**config.mk**
```make
export PLATFORM = ihp-sg13g2
export DESIGN_NAME = uart_tx_serializer
export DESIGN_NICKNAME = d
export VERILOG_FILES = /design/src/rtl/uart_tx_serializer.sv
export SDC_FILE = /design/constraint.sdc
export NUM_CORES = 1
export LEC_CHECK = 0
export ABC_AREA = 0
export BUFFER_PORTS_ARGS = -buffer_cell sg13g2_buf_2
export CELL_PAD_IN_SITES_DETAIL_PLACEMENT = 0
export CELL_PAD_IN_SITES_GLOBAL_PLACEMENT = 1
export CORE_MARGIN = 18
export CORE_UTILIZATION = 50
export CTS_BUF_LIST = sg13g2_buf_4 sg13g2_buf_8
export DETAILED_ROUTE_END_ITERATION = 10
export PLACE_DENSITY_LB_ADDON = 0.1
export SLEW_MARGIN = 20
export SYNTH_ARGS = -nofsm -noshare
export SYNTH_HDL_FRONTEND = slang
export SYNTH_SLANG_ARGS = --single-unit
export TNS_END_PERCENT = 30
```
**constraint.sdc**
```tcl
create_clock -name clk -period 3.24 [get_ports clk]
set_input_delay 0.324 -clock clk [delete_from_list [all_inputs] [get_ports clk]]
set_output_delay 0.324 -clock clk [all_outputs]
set_load 0.005 [all_outputs]
```
**src/rtl/uart_tx_serializer.sv**
```systemverilog
// 16550-style transmit serializer: pops characters from the TX FIFO and shifts
// them out on txd as start / 5-8 data / optional parity / 1-2 stop bit frames.
module uart_tx_serializer #(
  parameter int WIDTH      = 8,
  parameter int OVERSAMPLE = 16
) (
  input  logic             clk,
  input  logic             rst,
  input  logic             baud_tick,
  input  logic             fifo_empty,
  output logic             fifo_rd_en,
  input  logic [WIDTH-1:0] fifo_rd_data,
  input  logic             fifo_rd_valid,
  input  logic [7:0]       lcr,
  output logic             txd,
  output logic             tx_busy,
  output logic             tx_idle
);

  typedef enum logic [2:0] {
    ST_IDLE,
    ST_FETCH,
    ST_START,
    ST_DATA,
    ST_PARITY,
    ST_STOP
  } state_t;

  localparam logic [4:0] TICK_BIT    = 5'(OVERSAMPLE - 1);
  localparam logic [4:0] TICK_STOP15 = 5'(OVERSAMPLE + (OVERSAMPLE / 2) - 1);
  localparam logic [4:0] TICK_STOP2  = 5'(2 * OVERSAMPLE - 1);

  // Parity over the transmitted data bits only; stick parity overrides
  function automatic logic calc_parity(input logic [7:0] data, input logic [1:0] wls,
                                       input logic eps, input logic stick);
    logic [7:0] mask;
    logic       x;
    case (wls)
      2'd0:    mask = 8'h1F;
      2'd1:    mask = 8'h3F;
      2'd2:    mask = 8'h7F;
      default: mask = 8'hFF;
    endcase
    x = ^(data & mask);
    if (stick) begin
      calc_parity = ~eps;
    end else if (eps) begin
      calc_parity = x;
    end else begin
      calc_parity = ~x;
    end
  endfunction

  state_t     state_r, state_next_s;
  logic [4:0] tick_cnt_r, tick_next_s;
  logic [2:0] bit_cnt_r, bit_next_s, bit_last_s;
  logic [7:0] shift_r, shift_next_s;
  logic [1:0] fmt_wls_r;
  logic       fmt_stb_r, fmt_pen_r, parity_r;
  logic       fetch_wait_r, fetch_wait_next_s;
  logic       pop_s, load_s, txd_next_s;
  logic [4:0] stop_last_s;
  logic       txd_r, rd_en_r, busy_r;
  logic       unused_s;

  assign unused_s   = ^{lcr[7], fifo_rd_data};
  assign bit_last_s = 3'd4 + {1'b0, fmt_wls_r};

  assign txd        = txd_r;
  assign fifo_rd_en = rd_en_r;
  assign tx_busy    = busy_r;
  assign tx_idle    = fifo_empty && !busy_r;

  // Next-state, counter and output decode
  always_comb begin
    state_next_s      = state_r;
    tick_next_s       = tick_cnt_r;
    bit_next_s        = bit_cnt_r;
    shift_next_s      = shift_r;
    fetch_wait_next_s = 1'b0;
    pop_s             = 1'b0;
    load_s            = 1'b0;
    txd_next_s        = 1'b1;

    if (!fmt_stb_r) begin
      stop_last_s = TICK_BIT;
    end else if (fmt_wls_r == 2'd0) begin
      stop_last_s = TICK_STOP15;
    end else begin
      stop_last_s = TICK_STOP2;
    end

    case (state_r)
      ST_IDLE: begin
        if (!fifo_empty) begin
          pop_s        = 1'b1;
          state_next_s = ST_FETCH;
        end else begin
          state_next_s = ST_IDLE;
        end
      end
      ST_FETCH: begin
        // First cycle only lets the pop land; rd_valid is sampled on the second
        if (!fetch_wait_r) begin
          fetch_wait_next_s = 1'b1;
        end else if (fifo_rd_valid) begin
          load_s       = 1'b1;
          shift_next_s = fifo_rd_data[7:0];
          tick_next_s  = 5'd0;
          bit_next_s   = 3'd0;
          state_next_s = ST_START;
        end else begin
          state_next_s = ST_IDLE;
        end
      end
      ST_START, ST_PARITY: begin
        if (baud_tick) begin
          if (tick_cnt_r == TICK_BIT) begin
            tick_next_s = 5'd0;
            if (state_r == ST_START) begin
              state_next_s = ST_DATA;
            end else begin
              state_next_s = ST_STOP;
            end
          end else begin
            tick_next_s = tick_cnt_r + 5'd1;
          end
        end else begin
          tick_next_s = tick_cnt_r;
        end
      end
      ST_DATA: begin
        if (baud_tick) begin
          if (tick_cnt_r == TICK_BIT) begin
            tick_next_s  = 5'd0;
            shift_next_s = {1'b0, shift_r[7:1]};
            if (bit_cnt_r == bit_last_s) begin
              bit_next_s = 3'd0;
              if (fmt_pen_r) begin
                state_next_s = ST_PARITY;
              end else begin
                state_next_s = ST_STOP;
              end
            end else begin
              bit_next_s = bit_cnt_r + 3'd1;
            end
          end else begin
            tick_next_s = tick_cnt_r + 5'd1;
          end
        end else begin
          tick_next_s = tick_cnt_r;
        end
      end
      ST_STOP: begin
        if (baud_tick) begin
          if (tick_cnt_r == stop_last_s) begin
            tick_next_s = 5'd0;
            if (!fifo_empty) begin
              pop_s        = 1'b1;
              state_next_s = ST_FETCH;
            end else begin
              state_next_s = ST_IDLE;
            end
          end else begin
            tick_next_s = tick_cnt_r + 5'd1;
          end
        end else begin
          tick_next_s = tick_cnt_r;
        end
      end
      default: begin
        state_next_s = ST_IDLE;
      end
    endcase

    case (state_next_s)
      ST_START:  txd_next_s = 1'b0;
      ST_DATA:   txd_next_s = shift_next_s[0];
      ST_PARITY: txd_next_s = parity_r;
      default:   txd_next_s = 1'b1;
    endcase
  end

  // State, counters and registered outputs; break overrides txd live
  always_ff @(posedge clk or posedge rst) begin
    if (rst) begin
      state_r      <= ST_IDLE;
      tick_cnt_r   <= 5'd0;
      bit_cnt_r    <= 3'd0;
      shift_r      <= 8'h00;
      fetch_wait_r <= 1'b0;
      txd_r        <= 1'b1;
      rd_en_r      <= 1'b0;
      busy_r       <= 1'b0;
    end else begin
      state_r      <= state_next_s;
      tick_cnt_r   <= tick_next_s;
      bit_cnt_r    <= bit_next_s;
      shift_r      <= shift_next_s;
      fetch_wait_r <= fetch_wait_next_s;
      txd_r        <= lcr[6] ? 1'b0 : txd_next_s;
      rd_en_r      <= pop_s;
      busy_r       <= (state_next_s != ST_IDLE);
    end
  end

  // Per-character frame format and precomputed parity bit
  always_ff @(posedge clk or posedge rst) begin
    if (rst) begin
      fmt_wls_r <= 2'd0;
      fmt_stb_r <= 1'b0;
      fmt_pen_r <= 1'b0;
      parity_r  <= 1'b0;
    end else if (load_s) begin
      fmt_wls_r <= lcr[1:0];
      fmt_stb_r <= lcr[2];
      fmt_pen_r <= lcr[3];
      parity_r  <= calc_parity(fifo_rd_data[7:0], lcr[1:0], lcr[4], lcr[5]);
    end else begin
      fmt_wls_r <= fmt_wls_r;
      fmt_stb_r <= fmt_stb_r;
      fmt_pen_r <= fmt_pen_r;
      parity_r  <= parity_r;
    end
  end

endmodule

```
== Word-level counts from Yosys, hierarchy flattened ==
Index checks and enable logic that the tools add are counted.

* Register bits after elaboration: 28
* Logic and storage cells: 99
* Input port bits: 21

* Bitwise gates (word level): 3
* Multiplexer cells: 48
* Equal/unequal tests: 19
* Add/subtract/negate cells: 3
* Reductions and logical operators: 13

{| class="wikitable"
|+ Operator list
! cell !! number
|-
| $mux W3 || 14
|-
| $mux W8 || 5
|-
| $mux W5 || 7
|-
| $pmux W8 S3 || 1
|-
| $pmux W8 S2 || 1
|-
| $pmux W3 S5 || 1
|-
| $pmux W5 S3 || 1
|-
| $mux W1 || 13
|-
| $eq A3 B2 Y1 const B || 4
|-
| $ne A2 B2 Y1 const B || 5
|-
| $reduce_and A5 Y1 || 2
|-
| $eq A3 B3 Y1 const B || 3
|-
| $and A8 B8 Y8 || 1
|-
| $reduce_xor A8 Y1 || 1
|-
| $pmux W3 S2 || 1
|-
| $reduce_bool A3 Y1 || 2
|-
| $add A5 B1 Y5 const B || 1
|-
| $eq A5 B4 Y1 const B || 1
|-
| $eq A5 B5 Y1 || 1
|-
| $logic_not A2 Y1 || 2
|-
| $mux W4 || 1
|-
| $add A3 B1 Y3 const B || 1
|-
| $add A3 B2 Y3 const A || 1
|-
| $eq A3 B1 Y1 const B || 1
|-
| other kinds (14) || 15
|}

== Depth between registers and ports, before layout ==
Gate-level depths: netlist (run 1).

* Depth after elaboration: 10
* Mapped depth: 7

== Worst setup path after synthesis (run 1) ==
No wires, ideal clock.

* Path kind: input to register
* From: input baud_tick
* To: register txd_r (netlist: txd)
* Path slack: 2047 ps
* Arrival time: 1073 ps
* Required time: 3119 ps
* Stages on the path: 7
* Path buffers: 1
* Cells stage by stage: nand4_1 nor3_2 or2_2 buf_8 o21ai_1 nand2b_1 nand3_1

* Elaborated cells between the ends (all ways): 11
* Those cells by class: eq/ne: 3; mux: 8

{| class="wikitable"
|+ RTL lines
! what !! line !! text
|-
| start, declared || 9 || <nowiki>input logic baud_tick,</nowiki>
|-
| $mux W8 || 133 || <nowiki>if (baud_tick) begin</nowiki>
|-
| $pmux W8 S2 || 93 || <nowiki>case (state_r)</nowiki>
|-
| named net shift_next_s[0] || 57 || <nowiki>logic [7:0] shift_r, shift_next_s;</nowiki>
|-
| $pmux W1 S3 || 176 || <nowiki>case (state_next_s)</nowiki>
|-
| $mux W1 || 201 || <nowiki>txd_r <= lcr[6] ? 1'b0 : txd_next_s;</nowiki>
|-
| end signal, assigned || 201 ||
|-
| end, declared || 63 || <nowiki>logic txd_r, rd_en_r, busy_r;</nowiki>
|}

The timed path passes the listed nets, and every way through them passes these cells. The select of a mux whose other input is x is not followed.
A chain may end at the register's enable or synchronous reset.

== Worst setup path in the final report (run 1) ==
* From: register state_r[0]
* To: register txd_r (netlist: txd)

* Elaborated cells between the ends (all ways): 23
* Those cells by class: eq/ne: 8; mux: 13; reduce/logical: 2

{| class="wikitable"
|+ RTL lines
! what !! line !! text
|-
| start, declared || 54 || <nowiki>state_t state_r, state_next_s;</nowiki>
|-
| start signal, assigned || 196 || <nowiki>state_r <= state_next_s;</nowiki>
|-
| $eq A3 B2 Y1 or $eq A3 B1 Y1 (tied branches) || 93 ||
|-
| $pmux W8 S2 * || 93 ||
|-
| named net shift_next_s[0] || 57 ||
|-
| $pmux W1 S3 * || 176 ||
|-
| $mux W1 * || 201 ||
|}

Mark *: on every way through the listed nets, which the timed path passes. The rest lies on a longest branch.

==> summary.md, run 1 <==
| Metric | Value |
|---|---|
| Crit path max-delay cell type | nor3_1 |
| # DRC | 0 |
| 1st-pass router iterations | 4 |
| Total power draw | 1.04 mW |
| #FFs+latches synth | 28 |
| Crit path max fanout | 8 |
| Cell row count | 19 |
| Core ar. | ~0.0054 mm^2 |
| Simple-gate portion of the synthesized area | 0.174 |
| Clock slew at reported path FFs | around 0.050 ns |
| Critical path's most frequent cell | nand2b_1 |
| Outcome | finished, final reports clean |
| Post-synthesis mux area share | 0.0441 |
| Tap Count | 0 |
| Largest delay share family, worst path | simple AND/OR/NAND/NOR gates |
| Synth cell types | 29 |
| Unrepaired setup endpoints after global routing | false |
| Synth Instances | 178 |
| Cell Area, Placed | a little over 0.003 mm^2 |
| Post-DR vias/cell | 6.20 |
| Remaining antenna violation count | 0 |
| Synth Cell Area | 0.00288 mm^2 |
| Worst Hold Class | primary input to flip-flop |
| Hold violation count in the final report | 0 |
| Share of layout cells above drive strength 1 | 0.150 |
| Fmax | about 0.63 GHz |
| Initial antenna violation count | 0 |
| First-pass GRT wire length | a little under 8000 um |
| Clock latency on the worst-skew pair | 0.19 ns |
| Compound-Gate Fraction of Synth Area | 0.184 |
| Global route overflow | 0 |
| Leak | 156 nW |
| DIE WIDTH | about 110 um |
| CTS tree | built |
| Top cell type's share of synthesized area | 0.476 |
| Number of global-route vias before repair | approximately 1,300 |
| Post CTS Setup Buffer Count | 0 |
| Critical Path Stages | 7 |
| Layout Cells excl Fill | just over 200 |
| WP data arrival | roughly 1.7 ns |
| Ant diodes | 0 |
| Buf+Inv Stages, Crit Path | 1 |
| Xor and xnor area share after synthesis | 0.0504 |
| Critical path launch point type | flip-flop |
| Die area | about 0.013 mm^2 |
| Metal4 Use GR | 0 |
| Clk_skew | 0.00494 ns |
| Max H-tree Level | 2 |
| Commonest non-fill, non-tap cell in the layout | dfrbpq_1 |
| Setup TNS | 0 ns |
| Hpwl dp | 3800 um |
| I/O pin total | 25 |
| Critical path class | flip-flop to flip-flop |
| Max-fanout violation count | 0 |
| Post-Syn Nets | between 150 and 200 |
| Hold WS | between 0.2 and 0.3 ns |
| Crit. End Element | flip-flop |
| Clk root buf | buf_4 |
| Dpl cells | approximately 200 |
| GRT Max-Usage Layer | Metal2 |
| Starting Density | 0.532 |
| Final WL | 4770 um |
| Pwr dens | around 330 mW/mm^2 |
| Fin crit period | around 1.6 ns |
| CTS Buffer Depth | 2 |
| Ys Warns | 1 |
| Ordered list of cells on the worst path | nand2b_1 -> nor3_1 -> buf_1 -> or2_2 -> o21ai_1 -> nand2b_1 -> nand3_1 |
| Max incr delay on CP | around 0.37 ns |
| Critical Path RT | about 3.3 ns |
| Largest net degree at the start of global routing | 9 |
| Metal3 usage | 0.0823 |
| Global placer's final weighted congestion | ~0.49 |
| FF-to-FF path depth | 7 |
| Final setup violating endpoints | 0 |
| Final worst path period share | 0.489 |
| Post-CTS Resized | 0 |
| Combinational family with the most area after synthesis | compound AO/OA/AOI/OAI gates |
| Worst vdd ir | 2380 uV |
| Synth top area cells | dfrbpq_1 48%, o21ai_1 7.2%, xnor2_1 4.5% |
| Vias | 1,283 |
| Post-synthesis sequential area ratio | 0.476 |
| Measured slew at the worst slew-check pin | ~0.40 ns |
| Design Area, Final | between 0.003 and 0.004 mm^2 |
| Initial detailed-routing violation count | 83 |
| Most frequent cells in the layout | 28 x dfrbpq_1, 23 x o21ai_1, 23 x buf_2, 20 x inv_1, 13 x nand2_1 |
| Rel. slew slack | 0.839 |
| Metal2 usage | 0.145 |
| Total CTS buffers | 5 |
| Average cell area after synthesis | about 16 um^2 |
| WL per Instance | 23.0 um |
| Largest area contributor in the netlist | dfrbpq_1 |
| Fin nets | 230 |
| Number of port buffers | 23 |
| CTS Hold Bufs | 0 |
| Hold depth | 2 |
| CTS Sinks | 28 |
| Max-slew violation count | 0 |
| Syn-to-layout area delta | 8.25% |
| Max cap viols | 0 |
| Tot GR Track Use | 0.0549 |
| DIE HEIGHT | approximately 110 um |
where the power goes:
part	internal, mW	total, mW	switching, mW
clock	0.0571	0.126	0.0683
sequential	0.609	0.672	0.0631
combinational	0.116	0.243	0.127
layout make-up:
cell class,count,area [um^2]
Fill cell,300,2290
Sequential cell,28,1370
Multi-Input combinational cell,124,1310
Timing Repair Buffer,30,259
Inverter,20,109
Clock buffer,5,72.6
cells in the mapped netlist:
library cell,number
or2_2,1
nor3_1,5
buf_1,2
xnor2_1,9
nand4_1,1
a21o_1,5
a221oi_1,4
nand2_1,13
nand3_1,6
nor3_2,1
nor2_2,1
and3_1,3
nor2_1,9
or3_1,1
a22oi_1,11
nand3b_1,1
inv_1,20
and4_1,2
nor2b_1,4
buf_2,1
a21oi_1,9
or2_1,1
nor4_1,1
mux2_1,7
nand2b_1,5
dfrbpq_1,28
buf_8,3
o21ai_1,23
xor2_1,1
layer usage:
metal   vias to the layer above  share of wire  wire length (um)
Metal4                        0          0.014                66
Metal2                      564           0.56              2690
Metal1                      705              -                 -
Metal5                        -              0                 0
Metal3                       14           0.42              2010
stage by stage:
| stage | util | setup WS [ns] |
|---|---|---|
| final | 0.576 | 1.65 |
| after global routing | 0.576 | 1.49 |
| after CTS | 0.576 | 1.64 |
| after detailed placement | 0.563 | 1.56 |
| after global placement | 0.563 | 1.55 |
| after floorplan | - | 2.05 |
sequential cells by signal (all words and copies together) (netlist names), 2 cells and up:
signal and cells:
bit_cnt_r 3, fmt_wls_r 2, shift_r 8, state_r 3, tick_cnt_r 5
worst paths after layout:
| check | from | end | slack, ns |
|---|---|---|---|
| max | state_r[0] | txd | 1.65 |
| min | fifo_empty | fifo_rd_en | 0.27 |
| max reg2reg | state_r[0] | txd | 1.65 |
| min reg2reg | fetch_wait_r | fetch_wait_r | 0.28 |
| max in group asynchronous | rst | state_r[2] | 2.46 |
| min in group asynchronous | rst | txd | 0.48 |
kinds of logic (layout without fill, tap and decap cells):
logic type	Yosys count	count (layout)
flops	28	28
mux	7	7
simple gates	55	55
xor+xnor	10	10
buf+inv	26	55
compound gates	52	52
Note: power is estimated with default switching activity, not from simulation.
==> run 2: changes to the inputs <==
Settings changed: CORE_UTILIZATION 50 to 46.
Clock period 3.24 ns to 1.5 ns, I/O delays scaled along.
==> run 2 against run 1 <==
Effect of this change:
- core utilization shrank 4.4 points
- register-to-register slack got worse by 1.4 ns
- routed wire length rose by 2.3%
- clock skew down 0.0015 ns
- final cell count rose by 2.9%
- clock power rose by 110%
- largest cell class unchanged
- largest power group unchanged
==> summary.md, run 2 (synthesized netlist as in run 1, its figures left out) <==
| Metric | Value |
|---|---|
| 1st-pass router iterations | 4 (unchanged) |
| Most frequent cells in the layout | 28 x dfrbpq_1, 25 x buf_2, 23 x o21ai_1, 20 x inv_1, 13 x nand2_1 |
| Post-CTS Resized | 0 (unchanged) |
| R2r endpoint | txd |
| Pwr dens | 712 mW/mm^2 (+110%) |
| Design Area, Final | 0.00317 mm^2 (+1.5%) |
| Rel. slew slack | 0.885 (+0.0462) |
| Metal2 WL | 2720 um (+1.0%) |
| Largest regs | shift_r (8), tick_cnt_r (5) |
| Clock slew at reported path FFs | 0.05 ns (about the same) |
| Number of port buffers | 23 (unchanged) |
| Cell row count | 20 (+1) |
| Cell Area, Placed | 0.00309 mm^2 (+1.5%) |
| Number of global-route vias before repair | 1,323 (+0.99%) |
| Fmax | 0.774 GHz (+23%) |
| Max reg flops | 8 (unchanged) |
| Worst Hold Class | primary input to flip-flop |
| CTS Sinks | 28 (unchanged) |
| DIE WIDTH | 115 um (+2.9%) |
| Syn-to-layout area delta | 9.89% |
| Commonest non-fill, non-tap cell in the layout | dfrbpq_1 |
| Starting Density | 0.484 (-0.0482) |
| Measured slew at the worst slew-check pin | 0.288 ns (-0.116 ns) |
| Ant diodes | 0 (unchanged) |
| Hold violation count in the final report | 0 (unchanged) |
| Max H-tree Level | 2 (unchanged) |
| Worst vdd ir | 5260 uV (+120%) |
| Die area | 0.0133 mm^2 (+5.9%) |
| Leak | 183 nW (+17%) |
| Tot GR Track Use | 0.0559 (+0.000962) |
| Initial detailed-routing violation count | 93 (+12%) |
| CTS tree | built |
| Total power draw | 2.25 mW (+120%) |
| Clock latency on the worst-skew pair | 0.20 ns (about the same) |
| First-pass GRT wire length | 8010 um (+4.2%) |
| Max-fanout violation count | 0 (unchanged) |
| FF-to-FF path depth | 7 (unchanged) |
| Reg with most FFs | shift_r |
| I/O pin total | 25 (unchanged) |
| Flop2flop setup slack | 0.21 ns (-1.45 ns) |
| Critical R2R Launch | tick_cnt_r[0] |
| Largest net degree at the start of global routing | 9 (unchanged) |
| DIE HEIGHT | 115 um (+2.9%) |
| Initial antenna violation count | 0 (unchanged) |
| Final worst path period share | 0.861 (+0.371) |
| Final setup violating endpoints | 0 (unchanged) |
| WL per Instance | 22.9 um (-0.61%) |
| WP data arrival | 1.37 ns (-0.29 ns) |
| # DRC | 0 (unchanged) |
| Final WL | 4870 um (+2.3%) |
| Post-DR vias/cell | 6.06 (-2.2%) |
| Hpwl dp | 3890 um (+2.2%) |
| CTS Hold Bufs | 0 (unchanged) |
| Global placer's final weighted congestion | 0.468 (-4.7%) |
| Fin nets | 236 (+2.6%) |
| Metal4 routed wirelength | 61 um (-7.6%) |
| Fin crit period | 1.29 ns (-0.294 ns) |
| Critical path origin | tick_cnt_r[0] |
| Total CTS buffers | 5 (unchanged) |
| Clk root buf | buf_4 |
| Tap Count | 0 (unchanged) |
| Clk_skew | 0.00347 ns (-0.00147 ns) |
| Setup TNS | 0 ns (unchanged) |
| Vias | 1,291 (+0.62%) |
| Crit. End Element | flip-flop |
| Critical path launch point type | flip-flop |
| Share of layout cells above drive strength 1 | 0.155 (+0.00517) |
| Remaining antenna violation count | 0 (unchanged) |
| Outcome | finished, final reports clean |
| Worst Setup EP | txd |
| Fillers | 358 (+19%) |
| Critical Path RT | 1.58 ns (-1.73 ns) |
| CTS Buffer Depth | 2 (unchanged) |
| Max cap viols | 0 (unchanged) |
| Unrepaired setup endpoints after global routing | false |
| Core ar. | 0.00595 mm^2 (+10%) |
| Hold WS | 0.0940 ns (-0.178 ns) |
| Global route overflow | 0 (unchanged) |
| Max-slew violation count | 0 (unchanged) |
| Critical path class | flip-flop to flip-flop |
| DR WL Metal3 | 2090 um (+4.3%) |
| Crit path max fanout | 8 (unchanged) |
| Post CTS Setup Buffer Count | 0 (unchanged) |
-- run 2: where the power goes --
part | internal (mW) | total [mW] | switching, mW
logic | 0.256 | 0.534 | 0.278
clock network | 0.123 | 0.269 | 0.145
registers | 1.32 | 1.45 | 0.136
total | 1.70 | 2.25 | 0.559
-- run 2: how the worst min path moves through the flow --
stage,start,endpoint,cells after the start
after floorplan,fifo_empty,fifo_rd_en,1
after global placement,fetch_wait_r,fetch_wait_r,1
after detailed placement,fetch_wait_r,fetch_wait_r,1
after CTS,fifo_empty,fifo_rd_en,2
after global routing,fifo_empty,fifo_rd_en,2
final,fifo_empty,fifo_rd_en,2
-- run 2: area by class of cell --
class	instances	area [um^2]	area share
sequential	28	1370	0.433
multi-input combinational	124	1310	0.413
timing repair buffer	36	307	0.0968
inverter	20	109	0.0344
clock buffer	5	72.6	0.0229
-- run 2: metal layers --
| layer | up-vias | global-route usage | part of all wire |
|---|---|---|---|
| Metal1 | 714 | - | - |
| Metal2 | 563 | 0.134 | 0.56 |
| Metal3 | 14 | 0.0936 | 0.43 |
| Metal4 | 0 | 0 | 0.013 |
| Metal5 | - | 0 | 0 |
-- run 2: through the flow --
stage               worst slack (ns)  instances  utilization
CTS                            0.194        213        0.532
finish                         0.209        213        0.532
detailed placement             0.217        208        0.520
floorplan                      0.382        178            -
global placement               0.250        208        0.520
global route                  0.0505        213        0.532
-- run 2: critical path, cell delays in order, from the launching register on --
cell      delay [ns]
dfrbpq_1        0.26
nand4_1         0.12
buf_1           0.14
nor3_2          0.20
a221oi_1        0.21
nor2_1          0.10
a21oi_1         0.08
nand3_1         0.06
==> run 3: changes to the inputs <==
Settings changed: CELL_PAD_IN_SITES_DETAIL_PLACEMENT 0 to unset, CELL_PAD_IN_SITES_GLOBAL_PLACEMENT 1 to unset, CORE_UTILIZATION 46 to 58, PLACE_DENSITY set to 0.82, PLACE_DENSITY_LB_ADDON 0.1 to unset.
==> run 3 against run 2 <==
Effect of this change:
- final cell count shrank 0.47%
- first-iteration DRC count up 31%
- non-clock buffer count shrank 1
- critical path type unchanged
==> summary.md, run 3 (synthesized netlist as in run 1, its figures left out) <==
| Metric | Value |
|---|---|
| Initial detailed-routing violation count | 122 (+31%) |
| CTS Buffer Depth | 2 (unchanged) |
| Measured slew at the worst slew-check pin | 0.329 ns (+0.0410 ns) |
| Critical Path RT | 1.58 ns (about the same) |
| Critical path class | flip-flop to flip-flop |
| Largest delay share family, worst path | simple AND/OR/NAND/NOR gates |
| Hold_sp | fifo_empty |
| Cell row count | 18 (-10%) |
| Worst Hold Class | primary input to flip-flop |
| Max-fanout violation count | 0 (unchanged) |
| Clock slew at reported path FFs | 0.05 ns (about the same) |
| Setup TNS | 0 ns (unchanged) |
| Ordered list of cells on the worst path | nand4_1 -> nor3_2 -> buf_1 -> a22oi_1 -> o21ai_1 -> nand2b_1 -> nand3_1 |
| Largest regs | shift_r (8), tick_cnt_r (5) |
| Max reg flops | 8 (unchanged) |
| Number of port buffers | 23 (unchanged) |
| CTS tree | built |
| Rel. slew slack | 0.869 (-0.0164) |
| Fillers | 235 (-34%) |
| Tot GR Track Use | 0.0655 (+0.00960) |
| Number of global-route vias before repair | 1,348 (+1.9%) |
| Max-slew violation count | 0 (unchanged) |
| Fmax | 0.724 GHz (-6.5%) |
| Critical path origin | tick_cnt_r[0] |
| Crit path max fanout | 8 (unchanged) |
| Post CTS Setup Buffer Count | 0 (unchanged) |
| Global route overflow | 0 (unchanged) |
| # DRC | 0 (unchanged) |
| Clk_skew | 0.00586 ns (+0.00240 ns) |
| Final worst path period share | 0.920 (+0.0597) |
| Commonest non-fill, non-tap cell in the layout | dfrbpq_1 |
| Critical path launch point type | flip-flop |
| I/O pin total | 25 (unchanged) |
| Max H-tree Level | 2 (unchanged) |
| Total CTS buffers | 5 (unchanged) |
| Crit path max-delay cell type | nand4_1 |
| Max cap viols | 0 (unchanged) |
| Ant diodes | 0 (unchanged) |
| Unrepaired setup endpoints after global routing | false |
| Initial antenna violation count | 0 (unchanged) |
| Layout Cells excl Fill | 212 (-0.47%) |
| Fin crit period | 1.38 ns (+0.0895 ns) |
| Critical R2R Launch | tick_cnt_r[0] |
| Remaining antenna violation count | 0 (unchanged) |
| Post-CTS Resized | 0 (unchanged) |
| Leak | 117 nW (-36%) |
| Reg with most FFs | shift_r |
| Dpl cells | 207 (-0.48%) |
| Hold violation count in the final report | 0 (unchanged) |
| Final WL | 5000 um (+2.7%) |
| Fin nets | 235 (-0.42%) |
| First-pass GRT wire length | 8140 um (+1.6%) |
| Clock latency on the worst-skew pair | 0.20 ns (about the same) |
| Worst vdd ir | 5990 uV (+14%) |
| Largest net degree at the start of global routing | 9 (unchanged) |
| WL per Instance | 23.6 um (+3.2%) |
| CTS Hold Bufs | 0 (unchanged) |
| Outcome | finished, final reports clean |
| Crit. End Element | flip-flop |
| Core ar. | 0.00477 mm^2 (-20%) |
| Final setup violating endpoints | 0 (unchanged) |
| Clk root buf | buf_4 |
| DIE HEIGHT | 106 um (-7.5%) |
| Die area | 0.0113 mm^2 (-14%) |
| Share of layout cells above drive strength 1 | 0.151 (-0.00399) |
| 1st-pass router iterations | 4 (unchanged) |
| WP data arrival | 1.46 ns (+0.09 ns) |
| Global placer's final weighted congestion | 0.498 (+6.4%) |
| CTS Sinks | 28 (unchanged) |
| Buf+Inv Stages, Crit Path | 1 (unchanged) |
| Syn-to-layout area delta | 9.57% |
| DIE WIDTH | 106 um (-7.5%) |
| Max incr delay on CP | 0.33 ns (+0.07 ns) |
| Post-DR vias/cell | 6.53 (+7.8%) |
| Pwr dens | 722 mW/mm^2 (+1.4%) |
| Most frequent cells in the layout | 28 x dfrbpq_1, 24 x buf_2, 23 x o21ai_1, 20 x inv_1, 13 x nand2_1 |
| Vias | 1,385 (+7.3%) |
| Starting Density | 0.604 (+0.120) |
| Tap Count | 0 (unchanged) |
| Hpwl dp | 3910 um (+0.75%) |
run 3: cell types whose count changed in the layout (fill, tap and decap cells not counted), sizes merged:
cell	delta
buf	-1
run 3: worst paths after layout:
path	to	slack, ns	cells after the start
worst max-delay path	txd	0.12	7
worst min-delay path	fifo_rd_en	0.10	2
worst max register to register	txd	0.12	7
worst min register to register	fetch_wait_r	0.30	1
max in group asynchronous	bit_cnt_r[1]	0.80	4
min in group asynchronous	state_r[0]	0.29	2
run 3: final cells by class:
type	instances	area, um^2	area share
Sequential cell	28	1370	0.434
Multi-Input combinational cell	124	1310	0.414
Timing Repair Buffer	35	298	0.0943
Inverter	20	109	0.0345
Clock buffer	5	72.6	0.0230
run 3: power breakdown:
group          total, mW  switching, mW  internal (mW)
clock network      0.273          0.149          0.123
logic              0.560          0.301          0.260
registers           1.45          0.130           1.32
total               2.28          0.581           1.70
run 3: metrics by stage:
stage	utilization	hold WS (ns)	setup WS [ns]	power [mW]	area, um^2
4_1_cts	0.662	0.0950	0.142	2.28	3160
2_1_floorplan	-	0.208	0.382	1.84	2880
5_1_grt	0.662	0.0988	0.00938	2.40	3160
3_5_place_dp	0.647	0.277	0.152	2.01	3080
6_report	0.662	0.105	0.119	2.28	3160
3_3_place_gp	0.647	0.263	0.214	1.96	3080
run 3: layer usage:
layer,wire length (um),vias up,track usage
Metal2,2820,625,0.183
Metal5,0,-,0
Metal4,183,0,0
Metal1,-,712,-
Metal3,2000,48,0.0909
